$ cat config.mk
export PLATFORM = ihp-sg13g2
export DESIGN_NAME = accum_result_divider_flat
export DESIGN_NICKNAME = d
export VERILOG_FILES = /design/src/rtl/accum_pkg.sv /design/src/rtl/accum_result_divider_if.sv /design/src/rtl/div_step.sv /design/src/rtl/accum_result_divider.sv /design/src/flat_wrapper.sv
export SDC_FILE = /design/constraint.sdc
export NUM_CORES = 1
export LEC_CHECK = 0
export ABC_AREA = 1
export BUFFER_PORTS_ARGS = -buffer_cell sg13g2_buf_2
export CAP_MARGIN = 30
export CORE_ASPECT_RATIO = 1.75
export CORE_MARGIN = 22
export CORE_UTILIZATION = 35
export CTS_CLUSTER_SIZE = 7
export DETAILED_ROUTE_END_ITERATION = 7
export SYNTH_ARGS = -nofsm -noshare
export SYNTH_HDL_FRONTEND = slang
export SYNTH_SLANG_ARGS = --single-unit
$ cat constraint.sdc
create_clock -name clk -period 2.52 [get_ports clk]
set_clock_uncertainty 0.15 [all_clocks]
set_input_delay 0 -clock clk [delete_from_list [all_inputs] [get_ports clk]]
set_output_delay 0 -clock clk [all_outputs]
set_load 0.005 [all_outputs]
$ cat src/rtl/accum_pkg.sv
// Shared definitions for the accumulator stage and its result divider.
// ACC_LIMIT is the bound the upstream accumulator uses to stop growing y.
package accum_pkg;

  localparam int ACC_LIMIT = 300;
  localparam int W_DEFAULT = 15;

  typedef enum logic [1:0] {
    IDLE = 2'd0,
    DIV  = 2'd1,
    HOLD = 2'd2
  } div_state_t;

endpackage

$ cat src/rtl/accum_result_divider_if.sv
// Input and output channels of the accumulator result divider.
// Both channels: a beat transfers on a rising edge where valid && ready; the
// sender holds valid and payload stable until then, and ready may not depend on valid.
interface accum_result_divider_if
  import accum_pkg::*;
#(
  parameter int W = W_DEFAULT
) ();

  logic         in_valid;
  logic         in_ready;
  logic [W-1:0] in_x;
  logic [W-1:0] in_y;
  logic         out_valid;
  logic         out_ready;
  logic [W-1:0] out_q;
  logic [W-1:0] out_r;
  logic         out_div_zero;

  modport master (
    output in_valid, in_x, in_y, out_ready,
    input  in_ready, out_valid, out_q, out_r, out_div_zero
  );

  modport slave (
    input  in_valid, in_x, in_y, out_ready,
    output in_ready, out_valid, out_q, out_r, out_div_zero
  );

endinterface

$ cat src/rtl/div_step.sv
// One combinational restoring-division step: shift in a dividend bit and
// subtract the divisor if it fits. Assumes rem < divisor on entry.
module div_step #(
  parameter int W = 15
) (
  input  logic [W-1:0] rem,
  input  logic         dbit,
  input  logic [W-1:0] divisor,
  output logic [W-1:0] rem_next,
  output logic         qbit
);

  logic [W:0]   trial;
  logic [W-1:0] diff;

  assign trial = {rem, dbit};
  // When the subtraction is taken the result is below the divisor, so the
  // low W bits of the difference are exact.
  assign diff     = trial[W-1:0] - divisor;
  assign qbit     = trial[W] | (trial[W-1:0] >= divisor);
  assign rem_next = qbit ? diff : trial[W-1:0];

endmodule

$ cat src/rtl/accum_result_divider.sv
// Divides the accumulator's final x by its final y with a W-cycle restoring
// divider and holds quotient/remainder on a valid/ready output.
module accum_result_divider
  import accum_pkg::*;
#(
  parameter  int W  = W_DEFAULT,
  localparam int CW = $clog2(W + 1)
) (
  input  logic                   clk,
  input  logic                   rst_n,
  accum_result_divider_if.slave  bus,
  output div_state_t             state_dbg
);

  localparam logic [1:0] ST_IDLE = 2'd0;
  localparam logic [1:0] ST_DIV  = 2'd1;
  localparam logic [1:0] ST_HOLD = 2'd2;

  logic [1:0]    state;
  logic [CW-1:0] cnt;
  logic [W-1:0]  divisor;
  logic [W-1:0]  dvd;
  logic [W-1:0]  rem;
  logic [W-1:0]  q_reg;
  logic [W-1:0]  r_reg;
  logic          valid_reg;
  logic          dz_reg;
  logic [W-1:0]  rem_next;
  logic          qbit;

  div_step #(.W(W)) u_step (
    .rem      (rem),
    .dbit     (dvd[W-1]),
    .divisor  (divisor),
    .rem_next (rem_next),
    .qbit     (qbit)
  );

  // dvd doubles as the quotient register: dividend bits leave at the top
  // while quotient bits enter at the bottom.
  always_ff @(posedge clk or negedge rst_n) begin
    if (!rst_n) begin
      state     <= ST_IDLE;
      cnt       <= '0;
      divisor   <= '0;
      dvd       <= '0;
      rem       <= '0;
      q_reg     <= '0;
      r_reg     <= '0;
      valid_reg <= 1'b0;
      dz_reg    <= 1'b0;
    end else begin
      case (state)
        ST_IDLE: begin
          if (bus.in_valid) begin
            divisor <= bus.in_y;
            dvd     <= bus.in_x;
            rem     <= '0;
            if (bus.in_y == '0) begin
              q_reg     <= '1;
              r_reg     <= bus.in_x;
              dz_reg    <= 1'b1;
              valid_reg <= 1'b1;
              state     <= ST_HOLD;
            end else begin
              cnt   <= CW'(W);
              state <= ST_DIV;
            end
          end
        end
        ST_DIV: begin
          rem <= rem_next;
          dvd <= {dvd[W-2:0], qbit};
          cnt <= cnt - CW'(1);
          if (cnt == CW'(1)) begin
            q_reg     <= {dvd[W-2:0], qbit};
            r_reg     <= rem_next;
            dz_reg    <= 1'b0;
            valid_reg <= 1'b1;
            state     <= ST_HOLD;
          end
        end
        ST_HOLD: begin
          if (bus.out_ready) begin
            valid_reg <= 1'b0;
            state     <= ST_IDLE;
          end
        end
        default: state <= ST_IDLE;
      endcase
    end
  end

  assign bus.in_ready     = (state == ST_IDLE);
  assign bus.out_valid    = valid_reg;
  assign bus.out_q        = q_reg;
  assign bus.out_r        = r_reg;
  assign bus.out_div_zero = dz_reg;
  assign state_dbg        = div_state_t'(state);

endmodule
$ cat src/flat_wrapper.sv
// flat-port wrapper written by rule: the top's interface ports become plain ports
module accum_result_divider_flat import accum_pkg::*;
#(
  parameter  int W  = W_DEFAULT,
  localparam int CW = $clog2(W + 1)
)
  (clk, rst_n, state_dbg, bus_in_valid, bus_in_x, bus_in_y, bus_out_ready, bus_in_ready, bus_out_valid, bus_out_q, bus_out_r, bus_out_div_zero);
  accum_result_divider_if #(.W(W)) bus_i ();
  input  logic clk;
  input  logic rst_n;
  output div_state_t state_dbg;
  input wire logic [$bits(bus_i.in_valid)-1:0] bus_in_valid;
  input wire logic [$bits(bus_i.in_x)-1:0] bus_in_x;
  input wire logic [$bits(bus_i.in_y)-1:0] bus_in_y;
  input wire logic [$bits(bus_i.out_ready)-1:0] bus_out_ready;
  output wire logic [$bits(bus_i.in_ready)-1:0] bus_in_ready;
  output wire logic [$bits(bus_i.out_valid)-1:0] bus_out_valid;
  output wire logic [$bits(bus_i.out_q)-1:0] bus_out_q;
  output wire logic [$bits(bus_i.out_r)-1:0] bus_out_r;
  output wire logic [$bits(bus_i.out_div_zero)-1:0] bus_out_div_zero;
  assign bus_i.in_valid = bus_in_valid;
  assign bus_i.in_x = bus_in_x;
  assign bus_i.in_y = bus_in_y;
  assign bus_i.out_ready = bus_out_ready;
  assign bus_in_ready = bus_i.in_ready;
  assign bus_out_valid = bus_i.out_valid;
  assign bus_out_q = bus_i.out_q;
  assign bus_out_r = bus_i.out_r;
  assign bus_out_div_zero = bus_i.out_div_zero;
  accum_result_divider #(.W(W)) u_core (.clk(clk), .rst_n(rst_n), .bus(bus_i), .state_dbg(state_dbg));
endmodule
### Word-level counts from Yosys, hierarchy flattened

Cells that the tools add are included.

| storage, ports and cells | value |
|---|---|
| bits in registers | 83 |
| bits of input ports | 34 |
| output and inout bits | 35 |

| cells by class | value |
|---|---|
| $add $sub $neg | 2 |
| $lt $le $gt $ge | 1 |
| equal/unequal tests | 8 |
| muxes and demuxes | 28 |
| bitwise operators | 1 |
| reduce and logical (&&, ||, !) cells | 10 |

Operator list:

| kind | count |
|---|---|
| two-way mux 15 bit | 9 |
| case mux 15 bit (2 select lines) | 4 |
| greater-or-equal comparator 15 bit | 1 |
| logical NOT 15 bit | 1 |
| subtractor 15 bit | 1 |
| two-way mux 2 bit | 4 |
| two-way mux 4 bit | 2 |
| case mux 4 bit (2 select lines) | 1 |
| inequality test 2 bit (second input constant) | 3 |
| case mux 2 bit (3 select lines) | 1 |
| AND reduction 3 bit | 2 |
| two-way mux 1 bit | 5 |
| AND reduction 5 bit | 1 |
| equality test 4 x 1 -> 1 bit (second input constant) | 1 |
| inequality test 2 x 1 -> 1 bit (second input constant) | 2 |
| AND reduction 2 bit | 2 |
| AND reduction 4 bit | 1 |
| subtractor 4 x 1 -> 4 bit (second input constant) | 1 |
| case mux 1 bit (3 select lines) | 1 |
| nonzero test 3 bit | 1 |
| equality test 2 x 1 -> 1 bit (second input constant) | 1 |
| equality test 2 bit (second input constant) | 1 |
| logical NOT 2 bit | 1 |
| case mux 1 bit (2 select lines) | 1 |
| other kinds (2) | 2 |

### Logic depth before layout (Yosys ltp)

Gate-level depths: netlist of the first run.

| depth | value |
|---|---|
| depth after elaboration | 5 |
| gate-level depth with buffers | 26 |

### Hierarchy

Synthesis of the first run repeated with hierarchy kept, for this count alone.

| second synthesis, totals | value |
|---|---|
| cell total of the unflattened synthesis | 570 |
| area total of the unflattened synthesis | 8,221.0 µm² |

By module, submodules not included:

| module | instances | cells an instance | area an instance (µm²) | seq. area each (µm²) |
|---|---|---|---|---|
| accum_result_divider | 1 | 429 | 6,887.5 | 4,066.1 |
| div_step | 1 | 141 | 1,333.5 | 0.0 |

### Worst setup path after synthesis of the first run

Ideal clock, no wire load.

| timing path | value |
|---|---|
| kind | register to register |
| start point | register u_core.divisor[0] |
| end point | register u_core.r_reg[4] (netlist: u_core.bus.out_r[4]) |
| setup time | 119 ps |
| data arrival time | 1,673 ps |
| slack | 578 ps |
| stages on the path, launching flop included | 27 |
| buffers on the path | 1 |
| cell sequence | dfrbpq_1 -> inv_2 -> nor2_2 -> o21ai_1 -> nand2_2 -> nand2_2 -> nand2_2 -> nand2_2 -> nand2_2 -> nand2_2 -> nand2_2 -> nand3_1 -> nand3_1 -> nand2_2 -> nand2_2 -> nand2_2 -> nand2_2 -> nand2_2 -> nand2_2 -> nand2_2 -> nand2_2 -> nand2_2 -> nor2_2 -> buf_8 -> nand2_2 -> nand3_1 -> nor2b_2 |

| on the way | value |
|---|---|
| longest elaborated chain between the ends | 5 |
| elaborated cells on any way between the ends | 6 |
| those cells by class | add/sub (1); order compare (1); mux (3); bitwise (1) |

RTL lines:

| item | line | text |
|---|---|---|
| from (decl) | accum_result_divider.sv:21 | `logic [W-1:0] divisor;` |
| from (signal assigned) | accum_result_divider.sv:56 | `divisor <= bus.in_y;` |
| greater-or-equal comparator 15 bit | div_step.sv:20 | `assign qbit = trial[W] \| (trial[W-1:0] >= divisor);` |
| bitwise OR 1 bit | div_step.sv:20 |  |
| two-way mux 15 bit * | div_step.sv:21 | `assign rem_next = qbit ? diff : trial[W-1:0];` |
| two-way mux 15 bit * | accum_result_divider.sv:75 | `if (cnt == CW'(1)) begin` |
| case mux 15 bit (2 select lines) * | accum_result_divider.sv:53 | `case (state)` |
| to (signal assigned) | accum_result_divider.sv:61 | `r_reg <= bus.in_x;` |
| to (signal assigned) | accum_result_divider.sv:77 | `r_reg <= rem_next;` |
| to (decl) | accum_result_divider.sv:25 | `logic [W-1:0] r_reg;` |

Every way passes the cells marked *; elsewhere a longest branch is shown, timed or not. The select of a mux whose other input is x is not followed.
A chain may end at the register's enable or synchronous reset.

### Worst setup path in the final report of the first run

Ends and elaborated chain as after synthesis.

==> metrics.txt, run 1 <==
RSZ-0062 raised after global routing=false; fin cells=656; H-Tree Depth=4; DRC viols=0; gr usage total=0.0603; P_int=0.00434 W; worst reg-to-reg path cell count=26; Clock power frac=0.230; Post-DRT Antenna Nets=0; R2R Path End=u_core.bus.out_r[4]; hold_sp=bus_in_y[2]; critical path startpoint category=flip-flop; Seq/Total Area, Yosys=0.524; cts repair resizes=0; # port buffers=68; first-pass GRT wire length=25200 um; combinational group share of total power=0.315; Tmin final=2.33 ns; CTS sink count=83; die area=37700 um2; crit path DAT=2.36 ns; drt pass-1 iters=4; synthesized cell area=7760 um2; initial drt markers=110; Rows=51; clk buf depth=2; # hold bufs at CTS=38; Hold Crit Class=primary input to flip-flop; clock-pin slew of the registers on the worst-case setup and hold paths=0.03 ns; largest net degree at the start of global routing=17; setup violators final=0; crit-path most repeated cell=nand2_2; register area=4070 um2; root buffer cell=buf_8; WS Path Type=flip-flop to flip-flop; P&R area growth vs syn=27.3%; maxcap violations=0; Sw Pwr=0.00173 W; R2R Setup Slk=0.19 ns; share of cells above drive strength 1=0.194; Crit path largest cell delay=0.21 ns; Max Fclk=0.428 GHz; Crit. End Element=flip-flop; Ys Warns=1; fill count=1294; Post-Route Setup TNS=0 ns; CTS buffer count=17; initial antenna violation count=0; Final Max Tran Viols=0; hold endpoint=u_core.divisor[2]; mean area per synthesized cell=15.4 um2; pins over their fanout limit=1; Max VDD drop=7.56 mV; DP Wirelength=13000 um; CTS tree=done; Initial Util=0.358; Pwr Density=615 nW/um2; Synth Net Count=537; Worst-Margin Slew=0.315 ns; status=finished, violations left; Clock Latency Late Sink=0.30 ns; launching point of the worst reg2reg path=u_core.divisor[0]; slowest CP cell=buf_2; Min-Delay Path Depth=4; via count=3647; Top Ports=69; area of the multi-input gates=3170 um2; relative slew slack=0.874; Seq pwr share=0.455; Critical Path Fanout Max=8; Inst Count DP=588; gr ovfl total=0; Vert. Die Dim=241 um; Die Width=157 um; Worst Path Required=2.55 ns; Netlist cell types=27; vias in the first global route=3873; #FFs+latches synth=83; wire length per cell after detailed routing=25.0 um; GPL Wtd Cong=0.533; Final Hold Fails=0; Period Utilization, post-route=0.926; drt via density=5.56; total leakage power=805 nW; DRT Wirelength=16400 um; Net Sw Frac=0.285; Post-Synthesis Cells=503; Placeable Area=21700 um2; # Post-CTS Setup Buffers=0; Well-Tap Cells=0; count of nets after finishing=679; violated checks=max-fanout violations; ant diodes=0
## state kept, by name, indices dropped and copies added, names as in the netlist, 2 cells and up
register,cells
u_core.bus.out_q,15
u_core.bus.out_r,15
u_core.cnt,4
u_core.divisor,15
u_core.dvd,15
u_core.rem,15
u_core.state_dbg,2
## cells in the mapped netlist, drive strengths merged
cell type | number | area share
nand2 | 118 | 0.12
dfrbpq | 83 | 0.52
inv | 60 | 0.043
nor2 | 47 | 0.045
nand3 | 32 | 0.037
nor2b | 31 | 0.040
o21ai | 31 | 0.036
a21oi | 20 | 0.024
buf | 17 | 0.023
a22oi | 16 | 0.022
xnor2 | 12 | 0.022
nand2b | 11 | 0.013
mux2 | 9 | 0.021
xor2 | 6 | 0.011
nor4 | 4 | 0.0056
nand4 | 2 | 0.0028
nor3 | 2 | 0.0023
dlygate4sd2 | 1 | 0.0019
nand3b | 1 | 0.0016
## power groups by stage
| stage | clock, W | sequential [W] | combinational [W] |
|---|---|---|---|
| global route | 0.00147 | 0.00281 | 0.00215 |
| finish | 0.00140 | 0.00276 | 0.00192 |
| CTS | 0.00142 | 0.00277 | 0.00194 |
| floorplan | 0 | 0.00272 | 0.00132 |
| detailed placement | 0 | 0.00278 | 0.00184 |
| global placement | 0 | 0.00278 | 0.00181 |
## worst max-delay path, delay by kind of cell, from the launching register on
family | cells | cell delay, ns
AO/OA/AOI/OAI | 1 | 0.14
buffers and inverters | 2 | 0.25
flip-flops | 1 | 0.20
AND/OR/NAND/NOR | 23 | 1.48
## logic make-up (layout without fill, tap and decap cells)
kind of cell	after synthesis	in the layout	share of synthesized area
xor gates and xnor gates	18	18	0.0337
buffers and inverters	78	231	0.0683
and+or+nand+nor	248	248	0.270
DFF	83	83	0.524
muxes	9	9	0.0210
AOI/OAI and AO/OA	67	67	0.0827
## layer usage
metal   global-route usage  wire, um
Metal3              0.0927      7150
Metal5                   0         0
Metal2               0.155      8980
Metal4                   0       260
## placed cells by master (no fill, tap or decap), types with 2 or more instances in the layout
cell type       n
o21ai_1        31
nand2_1        93
dlygate4sd3_1  38
inv_2           2
dfrbpq_1       83
nand4_1         2
xnor2_1        12
nor4_1          4
xor2_1          6
mux2_1          9
nand2b_1       11
nor2b_1        22
nor2b_2         9
buf_2          69
nand2_2        25
nand3_1        32
buf_1          34
a22oi_1        16
nor2_2          3
nor3_1          2
a21oi_1        19
buf_16         16
nor2_1         44
inv_1          70
## how the worst max path moves through the flow
stage                 startpoint                  end  cells after the start
5_1_grt        u_core.divisor[0]  u_core.bus.out_r[7]                     25
3_5_place_dp   u_core.divisor[0]  u_core.bus.out_r[4]                     26
4_1_cts        u_core.divisor[0]  u_core.bus.out_r[4]                     26
2_1_floorplan  u_core.divisor[0]  u_core.bus.out_r[4]                     26
3_3_place_gp   u_core.divisor[0]  u_core.bus.out_r[5]                     26
6_report       u_core.divisor[0]  u_core.bus.out_r[4]                     26
## per-stage QoR
stage	hold WS [ns]	setup WS (ns)	total power, W	utilization	instance area, um2
2_1_floorplan	-0.0530	0.578	0.00404	-	7760
4_1_cts	0.0932	0.225	0.00613	0.456	9880
5_1_grt	0.0930	0.0336	0.00643	0.456	9880
6_report	0.123	0.186	0.00608	0.456	9880
3_5_place_dp	0.0562	0.213	0.00462	0.390	8440
3_3_place_gp	0.0472	0.278	0.00458	0.390	8440
## layout make-up
class / count / share of cell area
Sequential cell: 83 / 0.411
Clock inverter: 13 / 0.00716
Multi-Input combinational cell: 342 / 0.320
Inverter: 60 / 0.0340
Timing Repair Buffer: 141 / 0.151
Clock buffer: 17 / 0.0758
Power figures use the tool's default switching activity.
==> inputs of run 2 (changes only) <==
--- a/config.mk
+++ b/config.mk
@@ -10,9 +10,10 @@
 export CAP_MARGIN = 30
 export CORE_ASPECT_RATIO = 1.75
 export CORE_MARGIN = 22
-export CORE_UTILIZATION = 35
+export CORE_UTILIZATION = 57
 export CTS_CLUSTER_SIZE = 7
 export DETAILED_ROUTE_END_ITERATION = 7
+export PLACE_DENSITY = 0.82
 export SYNTH_ARGS = -nofsm -noshare
 export SYNTH_HDL_FRONTEND = slang
 export SYNTH_SLANG_ARGS = --single-unit
==> constraint.sdc (replaced) <==
create_clock -name clk -period 2.3 [get_ports clk]
set_clock_uncertainty 0.15 [all_clocks]
set_input_delay 0 -clock clk [delete_from_list [all_inputs] [get_ports clk]]
set_output_delay 0 -clock clk [all_outputs]
set_load 0.005 [all_outputs]
==> metrics.txt, run 2 (synthesis gave the netlist of run 1 again) <==
launching point of the worst reg2reg path=u_core.divisor[0]; WS Path Type=flip-flop to flip-flop; fin area=10100 um2 (+2.1%); Critical Path Fanout Max=8 (unchanged); crit path DAT=2.25 ns (-0.11 ns); commonest cells after routing, fill and taps aside=nand2_1 (93), dfrbpq_1 (81), inv_1 (70), buf_2 (69), buf_1 (52); initial drt markers=314 (+190%); H-Tree Depth=4 (unchanged); Vert. Die Dim=198 um (-18%); Metal4 wire len=1020 um (+290%); Final Max Tran Viols=0 (unchanged); via count=3907 (+7.1%); CTS sink count=83 (unchanged); initial antenna violation count=0 (unchanged); share of cells above drive strength 1=0.195 (+0.00138); hold endpoint=u_core.divisor[6]; R2R Path End=u_core.bus.out_r[12]; violated checks=max-fanout violations; critical path startpoint category=flip-flop; Crit. End Element=flip-flop; Die Width=132 um (-16%); Tmin final=2.22 ns (-0.110 ns); Placeable Area=13300 um2 (-39%); DRC viols=0 (unchanged); Inst Count DP=592 (+0.68%); largest net degree at the start of global routing=17 (unchanged); Pwr Density=674 nW/um2 (+9.7%); status=finished, violations left; total leakage power=285 nW (-65%); gr usage total=0.0884 (+0.0281); Period Utilization, post-route=0.967 (+0.0409); RSZ-0062 raised after global routing=true; Placed Instance Area=8520 um2 (+0.92%); fin cells=677 (+3.2%); # port buffers=68 (unchanged); maxcap violations=0 (unchanged); Top Ports=69 (unchanged); Final Hold Fails=0 (unchanged); GPL Wtd Cong=0.523 (-1.8%); drt via density=5.77 (+3.8%); clk buf depth=2 (unchanged); DP Wirelength=12000 um (-7.7%); Max Fclk=0.450 GHz (+4.9%); relative slew slack=0.889 (+0.0145); CTS buffer count=17 (unchanged); Clock Latency Late Sink=0.30 ns (about the same); Well-Tap Cells=0 (unchanged); wire length per cell after detailed routing=24.1 um (-3.6%); fill count=564 (-56%); Metal2 Wirelength=9340 um (+4.1%); gr ovfl total=0 (unchanged); R2R Setup Slk=0.08 ns (-0.11 ns); first-pass GRT wire length=25500 um (+1.1%); Rows=40 (-22%); Worst-Margin Slew=0.279 ns (-0.0365 ns); P&R area growth vs syn=29.9%; commonest non-fill, non-tap cell in the layout=nand2_1; root buffer cell=buf_8; clock-pin slew of the registers on the worst-case setup and hold paths=0.03 ns (about the same); hold_sp=bus_in_y[6]; Hold Crit Class=primary input to flip-flop; ant diodes=0 (unchanged); Min-Delay Path Depth=4 (unchanged); Post-DRT Antenna Nets=0 (unchanged); Metal3 Routed Length=5940 um (-17%); CTS tree=done; Worst Path Required=2.32 ns (-0.23 ns); Initial Util=0.584 (+0.226); die area=26200 um2 (-30%); count of nets after finishing=700 (+3.1%); pins over their fanout limit=1 (unchanged); worst reg-to-reg path cell count=27 (+3.8%); Max VDD drop=5.84 mV (-23%); DRT Wirelength=16300 um (-0.52%); setup violators final=0 (unchanged); drt pass-1 iters=4 (unchanged); vias in the first global route=3884 (+0.28%)
==> run 2: repair_timing <==
action | CTS | global route
endpoints found under the setup margin | 0 | 26
hold buffers | 38 | 0
resized for setup | 0 | 2
endpoints found under the hold margin | 74 | 0
setup buffers | 0 | 17
==> run 2: metrics by stage <==
step	setup WS (ns)	hold slack [ns]	setup TNS [ns]	utilization	total power, W
finish	0.0760	0.115	0	0.759	0.00680
detailed placement	0.0456	0.0480	0	0.641	0.00510
CTS	0.0386	0.0990	0	0.750	0.00675
global placement	0.162	0.0427	0	0.641	0.00503
floorplan	0.358	-0.0530	0	-	0.00443
global route	-0.0821	0.114	-0.859	0.759	0.00718
==> run 2: worst max-delay path by stage <==
stage	start	endpoint	cells past startpoint
6_report	u_core.divisor[0]	u_core.bus.out_r[12]	27
5_1_grt	u_core.divisor[0]	u_core.bus.out_r[12]	27
4_1_cts	u_core.divisor[0]	u_core.bus.out_r[5]	26
3_5_place_dp	u_core.divisor[0]	u_core.bus.out_r[5]	26
3_3_place_gp	u_core.divisor[0]	u_core.bus.out_r[5]	26
2_1_floorplan	u_core.divisor[0]	u_core.bus.out_r[4]	26
==> run 2: final cells by class <==
type,instances,area (um2),share of cell area
inverters,60,336,0.0333
clock inverters,13,70.8,0.00702
flip-flops and latches,83,4070,0.403
repair buffers,162,1690,0.168
multi-input cells,342,3170,0.314
clock buffers,17,749,0.0743
==> run 2: report_power, final <==
part | switching (W) | internal, W
logic | 0.00123 | 0.00100
registers | 0.000243 | 0.00279
clock network | 0.000475 | 0.00106
==> run 2: worst max-delay path, stage by stage, from the launching register on <==
cell and delay [ns]:
dfrbpq_2 0.19, inv_2 0.03, nor2_2 0.07, o21ai_1 0.11
nand2_2 0.05, nand2_2 0.06, nand2_2 0.04, nand2_2 0.06
nand2_2 0.04, nand2_2 0.07, nand2_2 0.05, nand3_1 0.10
nand3_1 0.07, nand2_2 0.06, nand2_2 0.04, nand2_2 0.06
nand2_2 0.04, nand2_2 0.06, nand2_2 0.05, nand2_2 0.06
nand2_2 0.05, nand2_2 0.06, nor2_2 0.18, buf_1 0.12
nand2_1 0.06, nand2_1 0.05, inv_1 0.05, a21oi_1 0.07
==> run 2: layer usage <==
layer,share of wire,global-route usage,vias up
Metal2,0.57,0.254,1769
Metal3,0.36,0.115,130
Metal1,-,-,2008
Metal5,0,0,-
Metal4,0.063,0.00322,0
